File: src/rtl/mem_access_ctrl.sv
// Processor-side initiator for the 64x32 RAM: sequences address, select, read_w and data
// around one request, waits for MFC (with timeout) and returns read data with a done pulse.
module mem_access_ctrl #(
  parameter int ADDR_W        = 6,
  parameter int DATA_W        = 32,
  parameter int ACCESS_CYCLES = 1,
  parameter int TIMEOUT       = 15
) (
  input  logic              clk,
  input  logic              reset,
  input  logic              req,
  input  logic              wr,
  input  logic [ADDR_W-1:0] addr,
  input  logic [DATA_W-1:0] wdata,
  output logic [DATA_W-1:0] rdata,
  output logic              done,
  output logic              err,
  output logic              busy,
  output logic [ADDR_W:0]   mem_address,
  output logic [DATA_W-1:0] mem_dataIn,
  input  logic [DATA_W-1:0] mem_dataOut,
  output logic              mem_read_w,
  input  logic              mem_MFC
);

  // state  | meaning
  // IDLE   | waiting for req; RAM deselected, read_w high
  // SETUP  | address/data settled; read select asserted, write select asserted on exit
  // ACCESS | select held, cycle counter running, waiting for MFC or timeout
  // DONE   | done/err pulse visible; lines hold, returns to IDLE

  typedef enum logic [1:0] {
    S_IDLE   = 2'd0,
    S_SETUP  = 2'd1,
    S_ACCESS = 2'd2,
    S_DONE   = 2'd3
  } state_t;

  localparam logic [8:0] ACC_LIM = 9'(ACCESS_CYCLES);
  localparam logic [8:0] TO_LIM  = 9'(TIMEOUT);

  state_t            state_q, state_d;
  logic [7:0]        cnt_q, cnt_d;
  logic              wr_q, wr_d;
  logic [ADDR_W:0]   addr_q, addr_d;
  logic [DATA_W-1:0] data_in_q, data_in_d;
  logic              read_w_q, read_w_d;
  logic [DATA_W-1:0] rdata_q, rdata_d;
  logic              done_q, done_d;
  logic              err_q, err_d;
  logic              busy_q, busy_d;

  logic [8:0] cnt_inc;
  logic       acc_ok;
  logic       acc_to;

  assign cnt_inc = {1'b0, cnt_q} + 9'd1;
  assign acc_ok  = (state_q == S_ACCESS) && mem_MFC && (cnt_inc >= ACC_LIM);
  assign acc_to  = (state_q == S_ACCESS) && !acc_ok && (cnt_inc == TO_LIM);

  always_ff @(posedge clk) begin
    if (reset) begin
      state_q   <= S_IDLE;
      cnt_q     <= '0;
      wr_q      <= 1'b0;
      addr_q    <= {1'b1, {ADDR_W{1'b0}}};
      data_in_q <= '0;
      read_w_q  <= 1'b1;
      rdata_q   <= '0;
      done_q    <= 1'b0;
      err_q     <= 1'b0;
      busy_q    <= 1'b0;
    end else begin
      state_q   <= state_d;
      cnt_q     <= cnt_d;
      wr_q      <= wr_d;
      addr_q    <= addr_d;
      data_in_q <= data_in_d;
      read_w_q  <= read_w_d;
      rdata_q   <= rdata_d;
      done_q    <= done_d;
      err_q     <= err_d;
      busy_q    <= busy_d;
    end
  end

  always_comb begin
    state_d = state_q;
    case (state_q)
      S_IDLE:   if (req) state_d = S_SETUP;
      S_SETUP:  state_d = S_ACCESS;
      S_ACCESS: if (acc_ok || acc_to) state_d = S_DONE;
      S_DONE:   state_d = S_IDLE;
      default:  state_d = S_IDLE;
    endcase
  end

  // Address and data only move while read_w is high, so the RAM never sees a stray write.
  always_comb begin
    cnt_d     = cnt_q;
    wr_d      = wr_q;
    addr_d    = addr_q;
    data_in_d = data_in_q;
    read_w_d  = read_w_q;
    rdata_d   = rdata_q;
    done_d    = 1'b0;
    err_d     = 1'b0;
    busy_d    = busy_q;
    case (state_q)
      S_IDLE: begin
        if (req) begin
          wr_d      = wr;
          addr_d    = {wr, addr};
          data_in_d = wdata;
          read_w_d  = 1'b1;
          busy_d    = 1'b1;
        end
      end
      S_SETUP: begin
        cnt_d = '0;
        if (wr_q) begin
          addr_d[ADDR_W] = 1'b0;
          read_w_d       = 1'b0;
        end
      end
      S_ACCESS: begin
        cnt_d = cnt_inc[7:0];
        if (acc_ok || acc_to) begin
          addr_d[ADDR_W] = 1'b1;
          read_w_d       = 1'b1;
          done_d         = 1'b1;
          err_d          = acc_to;
          if (acc_ok && !wr_q) rdata_d = mem_dataOut;
        end
      end
      S_DONE: begin
        busy_d = 1'b0;
      end
      default: begin
        busy_d = 1'b0;
      end
    endcase
  end

  assign rdata       = rdata_q;
  assign done        = done_q;
  assign err         = err_q;
  assign busy        = busy_q;
  assign mem_address = addr_q;
  assign mem_dataIn  = data_in_q;
  assign mem_read_w  = read_w_q;

endmodule

File: config.mk
export PLATFORM = ihp-sg13g2
export DESIGN_NAME = mem_access_ctrl
export DESIGN_NICKNAME = d
export VERILOG_FILES = /design/src/rtl/mem_access_ctrl.sv
export SDC_FILE = /design/constraint.sdc
export NUM_CORES = 1
export LEC_CHECK = 0
export ABC_AREA = 1
export ABC_CLOCK_PERIOD_IN_PS = 2900
export BUFFER_PORTS_ARGS = -buffer_cell sg13g2_buf_2
export CORE_MARGIN = 20
export CORE_UTILIZATION = 54
export CTS_BUF_LIST = sg13g2_buf_16
export DETAILED_ROUTE_END_ITERATION = 8
export HOLD_SLACK_MARGIN = 0.06
export PLACE_DENSITY = 0.9
export REMOVE_ABC_BUFFERS = 1
export SLEW_MARGIN = 0
export SYNTH_ARGS = -nofsm -noshare
export SYNTH_HDL_FRONTEND = slang
export SYNTH_SLANG_ARGS = --single-unit
File: constraint.sdc
create_clock -name clk -period 2.9 [get_ports clk]
set_input_delay 0.145 -clock clk [delete_from_list [all_inputs] [get_ports clk]]
set_output_delay 0.145 -clock clk [all_outputs]
set_load 0.01 [all_outputs]
==> metrics.cfg, run 1 <==
[sta]
slew_headroom = 0.9162
drv_fanout = 1
rsz0062_at_grt = false
min_period_ns = 1.429
slew_viol_final = 0
hold_viol_final = 0
skew_ns = 0.004718
period_share = 0.4928
setup_tns_ns = 0
setup_violations = 0
worstMarginPinSlew_ns = 0.2102
fmax_mhz = 699.7

[synth]
yosysSeqAreaShare = 0.6217
ys_types = 21
netlist_area_um2 = 6777
syn_area_per_cell_um2 = 16.61
ys_warn_count = 1
synthCells = 408
ys_ff_latch = 86

[layout]
nets = 744
fillers = 436
syn_to_final_growth_pct = 42.06
utilization = 0.8133
final_layout_size_suffix_gt1_frac = 0.2541
antennaDiodeCount = 0

[clock_network]
clk_pin_slew_worst_paths_ns = 0.02
cts_tree = done
numCtsBuffers = 17
clk_latency_ns = 0.21
cts_root_buf = buf_16
cts_resized = 0
htree_num_levels = 4
cts_setup_buffers = 0
cts.sinks = 86
hold_buffers = 0
cts_buffer_depth = 2

[global_route]
antenna_found_initial = 0
grt_max_degree = 17
grt_pass1_wl_um = 26270
grt-ovfl-total = 0
grt_pass1_vias = 3543
grt_usage = 0.1031

[worst_setup_path]
crit_type = reg -> reg
cp-end-kind = register
critPathMaxStageDelay_ns = 0.25
reg2reg_to = mem_dataIn[16]$_SDFFE_PP0P_
rrSetupSlack_ns = 1.47
cp.arrival_ns = 1.50
required_ns = 2.97
r2r_cells = 7
startpoint_type = register
cpMaxStageDelayCell = dfrbpq_1
crit_top_cell = buf_1
crit_chain = nor2_1 > nand2_1 > buf_1 > buf_1 > buf_1 > o21ai_1 > a21oi_1
r2r-start = state_q[0]$_SDFFE_PP0P_
cp_max_fo = 8

[power_and_ir_drop]
p_sw_w = 0.0006240
p_comb_frac = 0.099
internal-power_w = 0.002731
seqPwrFrac = 0.532
clkPwrFrac = 0.369
pwr_density_cell_nw_per_um2 = 348.5
p_leak_nw = 217.1
swShare = 0.1860
p_total_w = 0.003355
peakVddDrop_mv = 3.652

[run_status]
violations = max-fanout violations
status = complete, but fails checks

[die]
die_y_um = 152.0
core_region_area_um2 = 11840
dieArea_um2 = 23110
start_util = 0.5725
num_rows = 28
pin_count = 150
die_w_um = 152.0
num_tap_cells = 0

[placed_design]
gp_congestion = 0.5837
io_buffers = 149
dp_hpwl_um = 12610

[routing]
drtPass1Iterations = 4
wl_um = 17550
postRouteAntennaNets = 0
drt_iter0_drc = 259
drc = 0
via_per_inst = 5.425
wl_per_cell_um = 25.92
num_vias = 3673

[job]
maxCapViolCount = 0

[min_path]
hp-class = in -> reg
hold_path.startpoint = reset
whs_path_depth = 2
min_to = cnt_q[3]$_SDFFE_PP0P_

==> area by class of cell <==
class | instances | area, µm² | share of cell area
Sequential cell | 86 | 4213 | 0.4376
Multi-Input combinational cell | 213 | 1920 | 0.1994
Timing Repair Buffer | 183 | 1598 | 0.1660
Clock buffer | 17 | 771.1 | 0.08010
Tie cell | 86 | 624.2 | 0.06483
Inverter | 82 | 446.3 | 0.04636
Clock inverter | 10 | 54.43 | 0.005654
==> cell families (layout without fill, tap and decap cells) <==
logic type,count (synthesis),after routing,synth area share
simple gates,53,53,0.06533
buf+inv,108,292,0.09398
xor+xnor,3,3,0.006426
compound gates,157,157,0.2115
other cells,1,86,0.001071
flops,86,86,0.6217
==> worst max-delay path: cells and delay by family, from the launching register on <==
kind,cells,cell delay (ns)
flops,1,0.25
buf+inv,3,0.60
simple gates,2,0.16
compound gates,2,0.26
==> through the flow <==
stage	hold slack, ns	setup slack (ns)	std cells	cell area (µm²)
2_1_floorplan	0.1977	0.6789	467	7203
3_3_place_gp	0.2737	1.609	650	8802
3_5_place_dp	0.2774	1.481	650	8802
4_1_cts	0.1119	1.479	677	9627
5_1_grt	0.1171	1.336	677	9627
6_report	0.1174	1.471	677	9627
==> per-layer routing <==
layer	share of wire	vias to the layer above	routed length, µm	track usage
Metal5	0.0028	-	50	0
Metal2	0.60	1731	10480	0.3063
Metal3	0.36	110	6236	0.1277
Metal4	0.045	2	782	0.0007865
Metal1	-	1830	-	-
==> placed cells by master (no fill, tap or decap), types with 8 or more instances in the layout <==
cell,instances
o21ai_1,74
buf_16,17
nand2_1,21
a21oi_1,80
nor2_1,11
buf_2,149
buf_1,34
tiehi,86
nand3_1,8
inv_1,92
dfrbpq_1,86
==> power by group through the flow <==
| stage | logic, W | registers (W) | clock network (W) |
|---|---|---|---|
| floorplan | 0.000134 | 0.00181 | 0 |
| global placement | 0.000305 | 0.00179 | 0 |
| finish | 0.000332 | 0.00179 | 0.00124 |
| global route | 0.000368 | 0.00179 | 0.00129 |
| CTS | 0.000329 | 0.00179 | 0.00124 |
| detailed placement | 0.000317 | 0.00180 | 0 |
==> registers in the layout, indices dropped and copies added (netlist names) <==
register	flops
mem_dataIn	32
rdata	32
cnt_q	8
mem_address	7
state_q	2
busy	1
done	1
err	1
mem_read_w	1
wr_q	1
==> cells in the mapped netlist <==
library cell	number	share of area
dfrbpq_1	86	0.62
inv_1	82	0.066
a21oi_1	80	0.11
o21ai_1	74	0.099
buf_1	25	0.027
nand2_1	21	0.022
nor2_1	11	0.012
nand3_1	8	0.011
nand2b_1	3	0.0040
xnor2_1	3	0.0064
a22oi_1	2	0.0032
nand2_2	2	0.0032
nor2_2	2	0.0032
nor3_1	2	0.0027
a221oi_1	1	0.0021
buf_2	1	0.0013
nand4_1	1	0.0016
nor2b_1	1	0.0013
nor2b_2	1	0.0019
nor3_2	1	0.0024
tiehi	1	0.0011
==> worst max path at each step <==
stage | from | to | slack (ns) | cells past startpoint
after floorplan | state_q[1]$_SDFFE_PP0P_ | rdata[0]$_SDFFE_PP0P_ | 0.68 | 5
after global placement | cnt_q[0]$_SDFFE_PP0P_ | mem_read_w$_SDFFE_PP1P_ | 1.61 | 11
after detailed placement | cnt_q[0]$_SDFFE_PP0P_ | mem_address[6]$_SDFFE_PP1P_ | 1.48 | 10
after CTS | cnt_q[0]$_SDFFE_PP0P_ | mem_address[6]$_SDFFE_PP1P_ | 1.48 | 10
after global routing | cnt_q[0]$_SDFFE_PP0P_ | mem_read_w$_SDFFE_PP1P_ | 1.34 | 11
final | state_q[0]$_SDFFE_PP0P_ | mem_dataIn[16]$_SDFFE_PP0P_ | 1.47 | 7
Note: power is estimated with default switching activity, not from simulation.
==> run 2: changes to the inputs <==
--- a/config.mk
+++ b/config.mk
@@ -6,14 +6,14 @@
 export NUM_CORES = 1
 export LEC_CHECK = 0
 export ABC_AREA = 1
-export ABC_CLOCK_PERIOD_IN_PS = 2900
+export ABC_CLOCK_PERIOD_IN_PS = 1240
 export BUFFER_PORTS_ARGS = -buffer_cell sg13g2_buf_2
 export CORE_MARGIN = 20
-export CORE_UTILIZATION = 54
+export CORE_UTILIZATION = 45
 export CTS_BUF_LIST = sg13g2_buf_16
 export DETAILED_ROUTE_END_ITERATION = 8
 export HOLD_SLACK_MARGIN = 0.06
-export PLACE_DENSITY = 0.9
+export PLACE_DENSITY = 0.8
 export REMOVE_ABC_BUFFERS = 1
 export SLEW_MARGIN = 0
 export SYNTH_ARGS = -nofsm -noshare
==> constraint.sdc (replaced) <==
create_clock -name clk -period 1.24 [get_ports clk]
set_input_delay 0.062 -clock clk [delete_from_list [all_inputs] [get_ports clk]]
set_output_delay 0.062 -clock clk [all_outputs]
set_load 0.01 [all_outputs]
==> metrics.cfg, run 2 (synthesis gave the netlist of run 1 again) <==
[worst_setup_path]
crit_chain = buf_2 > buf_8 > inv_1 > nand3_1 > a21oi_2 > nand2_1 > nor2_1 > nand2_1 > nor2_2 > nand2_2 > nand3_1 > buf_1 > nand4_1 > nand3_1
crit_type = reg -> reg
crit_family = simple AND/OR/NAND/NOR gates
critPathBufInv = 4  ; +1
r2r-start = cnt_q[0]$_SDFFE_PP0P_
cp-end-kind = register
required_ns = 1.33  ; -1.64 ns
critPathMaxStageDelay_ns = 0.18  ; -0.07 ns
cp_max_fo = 4  ; -4
startpoint_type = register
cp.arrival_ns = 1.45  ; -0.05 ns
crit_top_cell = nand3_1
cpMaxStageDelayCell = dfrbpq_2
rrSetupSlack_ns = -0.12  ; -1.59 ns
cp-startpoint = cnt_q[0]$_SDFFE_PP0P_

[sta]
slew_headroom = 0.8908  ; -0.02535
drv_fanout = 1  ; unchanged
setup_violations = 5  ; +5
fmax_mhz = 734.1  ; +4.9%
finalWorstSetupSlack_ns = -0.1222  ; -1.593 ns
min_period_ns = 1.362  ; -0.06703 ns
rsz0062_at_grt = true
period_share = 1.099  ; +0.6057
whs_ns = 0.06948  ; -0.04795 ns
worstMarginPinSlew_ns = 0.2738  ; +0.06357 ns
hold_viol_final = 0  ; unchanged
skew_ns = 0.004979  ; +0.0002603 ns
slew_viol_final = 0  ; unchanged

[clock_network]
cts_root_buf = buf_16
clk_pin_slew_worst_paths_ns = 0.02  ; about the same
cts_buffer_depth = 2  ; unchanged
htree_num_levels = 4  ; unchanged
cts_tree = done
numCtsBuffers = 17  ; unchanged
clk_latency_ns = 0.21  ; about the same
cts.sinks = 86  ; unchanged

[routing]
drt_iter0_drc = 246  ; -5.0%
wl_per_cell_um = 23.14  ; -11%
drtPass1Iterations = 4  ; unchanged
num_vias = 3830  ; +4.3%
via_per_inst = 5.046  ; -7.0%
wl_um = 17570  ; +0.12%
drc = 0  ; unchanged
postRouteAntennaNets = 0  ; unchanged

[placed_design]
gp_congestion = 0.5181  ; -11%
dpl.cell_count = 672  ; +3.4%
dp_hpwl_um = 12570  ; -0.26%
dpl-instance-area_um2 = 9063  ; +3.0%
io_buffers = 149  ; unchanged

[die]
pin_count = 150  ; unchanged
die_w_um = 162.7  ; +7.0%
dieArea_um2 = 26480  ; +15%
start_util = 0.4725  ; -0.1000
die_y_um = 162.7  ; +7.0%
num_rows = 31  ; +11%
num_tap_cells = 0  ; unchanged
core_region_area_um2 = 14340  ; +21%

[min_path]
hp-class = in -> reg
hold_path.startpoint = wdata[24]

[global_route]
grt_max_degree = 17  ; unchanged
antenna_found_initial = 0  ; unchanged
grt_usage = 0.08918  ; -0.01391
grt_pass1_vias = 3792  ; +7.0%
grt-ovfl-total = 0  ; unchanged
grt_pass1_wl_um = 26400  ; +0.52%

[layout]
final_common_cell = buf_2
layout_common_cells = buf_2 (162), inv_1 (92), tiehi (86), dfrbpq_1 (83), a21oi_1 (79)
syn_to_final_growth_pct = 59.81
multi_input_area_um2 = 1932  ; +0.66%
final_layout_size_suffix_gt1_frac = 0.2688  ; +0.01471
final_cells = 759  ; +12%
antennaDiodeCount = 0  ; unchanged
design_area_um2 = 10830  ; +12%
seqCellArea_um2 = 4218  ; +0.13%
nets = 826  ; +11%
fillers = 581  ; +33%

[job]
maxCapViolCount = 0  ; unchanged

[run_status]
violations = max-fanout violations, negative setup slack
status = complete, but fails checks

[power_and_ir_drop]
peakVddDrop_mv = 12.36  ; +240%
p_leak_nw = 318.3  ; +47%
pwr_density_cell_nw_per_um2 = 737.3  ; +110%

==> run 2: final timing paths <==
check	endpoint	cells after the start
setup reg to reg	mem_address[6]$_SDFFE_PP1P_	14
hold reg to reg	rdata[18]$_SDFFE_PP0P_	2
hold / removal	mem_dataIn[24]$_SDFFE_PP0P_	3
setup / recovery	mem_address[6]$_SDFFE_PP1P_	14
==> run 2: tightest hold or removal path: cells and delay by family <==
| kind | cells | cell delay, ns |
|---|---|---|
| compound gates | 2 | 0.12 |
| buf+inv | 1 | 0.06 |
==> run 2: timing repair <==
item,CTS,global route
gates cloned,0,0
resized for setup,2,15
setup buffers,8,6
hold buffers,48,0
endpoints found under the setup margin,3,17
endpoints found under the hold margin,53,0
pin swaps,3,11
==> run 2: metal layers <==
layer	track usage	up-vias	routed length, µm
Metal1	-	2002	-
Metal2	0.2575	1715	10530
Metal3	0.1149	113	6379
Metal4	0.002428	0	655
Metal5	0	-	0
==> run 2: per-stage QoR <==
stage	total power, W	setup TNS (ns)	utilization	setup slack, ns
after floorplan	0.004547	-55.56	-	-0.9811
after global placement	0.004973	0	0.6319	0.01664
after detailed placement	0.005008	-0.2075	0.6319	-0.1048
after CTS	0.007997	-0.1313	0.7484	-0.06197
after global routing	0.008238	-0.9683	0.7551	-0.2683
final	0.007985	-0.3859	0.7551	-0.1222
==> run 2: report_power, final <==
part           switching (W)  total [W]  internal (W)
Combinational       0.000496   0.000949      0.000453
Clock               0.000865    0.00287       0.00200
Sequential         0.0000821    0.00417       0.00409
==> run 2: area by class of cell <==
| cell class | count | share of cell area |
|---|---|---|
| sequential | 86 | 0.3895 |
| inverter | 82 | 0.04121 |
| multi-input combinational | 213 | 0.1784 |
| clock inverter | 10 | 0.005026 |
| timing repair buffer | 265 | 0.2570 |
| clock buffer | 17 | 0.07120 |
| tie | 86 | 0.05763 |
==> run 3: changes to the inputs <==
--- a/config.mk
+++ b/config.mk
@@ -15,6 +15,7 @@
 export HOLD_SLACK_MARGIN = 0.06
 export PLACE_DENSITY = 0.8
 export REMOVE_ABC_BUFFERS = 1
+export SETUP_SLACK_MARGIN = 0.5
 export SLEW_MARGIN = 0
 export SYNTH_ARGS = -nofsm -noshare
 export SYNTH_HDL_FRONTEND = slang
==> metrics.cfg, run 3 (synthesis gave the netlist of run 1 again) <==
[run_status]
status = complete, but fails checks
violations = max-fanout violations, negative setup slack

[sta]
fmax_mhz = 714.5  ; -2.7%
skew_ns = 0.005911  ; +0.0009321 ns
drv_fanout = 1  ; unchanged
slew_headroom = 0.9094  ; +0.01859
slew_viol_final = 0  ; unchanged
setup_violations = 5  ; unchanged
worstMarginPinSlew_ns = 0.2271  ; -0.04662 ns
finalWorstSetupSlack_ns = -0.1596  ; -0.03741 ns
hold_viol_final = 0  ; unchanged
rsz0062_at_grt = true
period_share = 1.129  ; +0.03017
min_period_ns = 1.400  ; +0.03741 ns

[routing]
drc = 0  ; unchanged
wl_um = 24540  ; +40%
drt_iter0_drc = 398  ; +62%
wl_per_cell_um = 30.82  ; +33%
num_vias = 4559  ; +19%
drtPass1Iterations = 5  ; +1
via_per_inst = 5.727  ; +14%
postRouteAntennaNets = 0  ; unchanged

[worst_setup_path]
startpoint_type = register
cp_max_fo = 2  ; -2
critPathMaxStageDelay_ns = 0.21  ; +0.03 ns
cpMaxStageDelayCell = dfrbpq_2
crit_top_cell = nand2_2
cp.arrival_ns = 1.49  ; +0.04 ns
cp-end-kind = register
critPathBufInv = 3  ; -1
crit_family = simple AND/OR/NAND/NOR gates
crit_type = reg -> reg
required_ns = 1.33  ; about the same
crit_chain = nand2_2 > nor3_2 > nand3_1 > buf_1 > buf_2 > nand2_2 > nand2_2 > nor2_2 > nand2_2 > nand3_1 > buf_2 > nand2_2 > nor2_2 > nor2_2 > nand2_1

[clock_network]
clk_latency_ns = 0.21  ; about the same
cts_buffer_depth = 2  ; unchanged
cts.sinks = 86  ; unchanged
clk_pin_slew_worst_paths_ns = 0.03  ; about the same
htree_num_levels = 4  ; unchanged
cts_tree = done
cts_root_buf = buf_16
numCtsBuffers = 17  ; unchanged

[die]
core_region_area_um2 = 14340  ; unchanged
die_y_um = 162.7  ; unchanged
num_rows = 31  ; unchanged
pin_count = 150  ; unchanged
die_w_um = 162.7  ; unchanged
dieArea_um2 = 26480  ; unchanged
start_util = 0.4725  ; unchanged
num_tap_cells = 0  ; unchanged

[layout]
final_layout_size_suffix_gt1_frac = 0.3405  ; +0.07168
seqCellArea_um2 = 4222  ; about the same
final_cells = 796  ; +4.9%
final_common_cell = buf_2
utilization = 0.8734  ; +0.1183
nets = 863  ; +4.5%
layout_common_cells = buf_2 (160), inv_1 (89), tiehi (86), dfrbpq_1 (81), o21ai_1 (74)
syn_to_final_growth_pct = 84.85
antennaDiodeCount = 0  ; unchanged
fillers = 370  ; -36%
multi_input_area_um2 = 2065  ; +6.9%

[placed_design]
dpl.cell_count = 672  ; unchanged
gp_congestion = 0.5181  ; unchanged
dp_hpwl_um = 12570  ; unchanged
io_buffers = 149  ; unchanged

[global_route]
grt_pass1_wl_um = 30620  ; +16%
antenna_found_initial = 0  ; unchanged
grt-ovfl-total = 0  ; unchanged
grt_max_degree = 17  ; unchanged
grt_usage = 0.1050  ; +0.01583
grt_pass1_vias = 4062  ; +7.1%

[job]
maxCapViolCount = 0  ; unchanged

[power_and_ir_drop]
pwr_density_cell_nw_per_um2 = 703.0  ; -4.6%
p_leak_nw = 276.2  ; -13%
peakVddDrop_mv = 12.99  ; +5.1%

[min_path]
hp-class = in -> reg

-- run 3: metrics by stage --
| stage | setup WS [ns] | TNS [ns] | hold slack [ns] | power (W) | cell area (µm²) |
|---|---|---|---|---|---|
| 6_report | -0.1596 | -0.5381 | 0.07063 | 0.008807 | 12530 |
| 5_1_grt | -0.2091 | -0.8340 | 0.06602 | 0.009022 | 12530 |
| 4_1_cts | -0.03616 | -0.07141 | 0.06022 | 0.008390 | 11820 |
| 3_5_place_dp | -0.1048 | -0.2075 | 0.2484 | 0.005008 | 9063 |
| 3_3_place_gp | 0.01664 | 0 | 0.2455 | 0.004973 | 9063 |
| 2_1_floorplan | -0.9811 | -55.56 | 0.1147 | 0.004547 | 7203 |
-- run 3: cell type report --
| class | count | share of cell area |
|---|---|---|
| sequential | 86 | 0.3371 |
| tie | 86 | 0.04983 |
| timing repair buffer | 302 | 0.3460 |
| clock inverter | 10 | 0.004345 |
| multi-input combinational | 213 | 0.1648 |
| clock buffer | 17 | 0.06156 |
| inverter | 82 | 0.03636 |
-- run 3: final timing paths --
kind	startpoint	endpoint	slack, ns	cells after the start
worst max-delay path	cnt_q[0]$_SDFFE_PP0P_	mem_read_w$_SDFFE_PP1P_	-0.16	15
worst min-delay path	wdata[27]	mem_dataIn[27]$_SDFFE_PP0P_	0.07	3
worst max register to register	cnt_q[0]$_SDFFE_PP0P_	mem_read_w$_SDFFE_PP1P_	-0.16	15
worst min register to register	mem_dataIn[3]$_SDFFE_PP0P_	mem_dataIn[3]$_SDFFE_PP0P_	0.28	2
-- run 3: what timing repair did --
item	CTS	global route
setup endpoints to repair	86	86
resized for setup	96	60
setup buffers	22	29
hold buffers	46	0
pin swaps	14	29
endpoints found under the hold margin	51	0
-- run 3: routing by layer --
layer   routed length [µm]  vias up  GRT usage
Metal3                8042      284     0.1249
Metal1                   -     2083          -
Metal5                  48        -          0
Metal4                2146       10   0.004162
Metal2               14300     2182     0.3154
-- run 3: report_power, final --
group	switching, W	total [W]	internal, W
clock	0.000941	0.00294	0.00200
sequential	0.000102	0.00419	0.00409
combinational	0.000719	0.00167	0.000952
-- run 3: tightest hold or removal path, delay by kind of cell --
family / cells / cell delay, ns
buffers and inverters: 1 / 0.05
AO/OA/AOI/OAI: 2 / 0.11
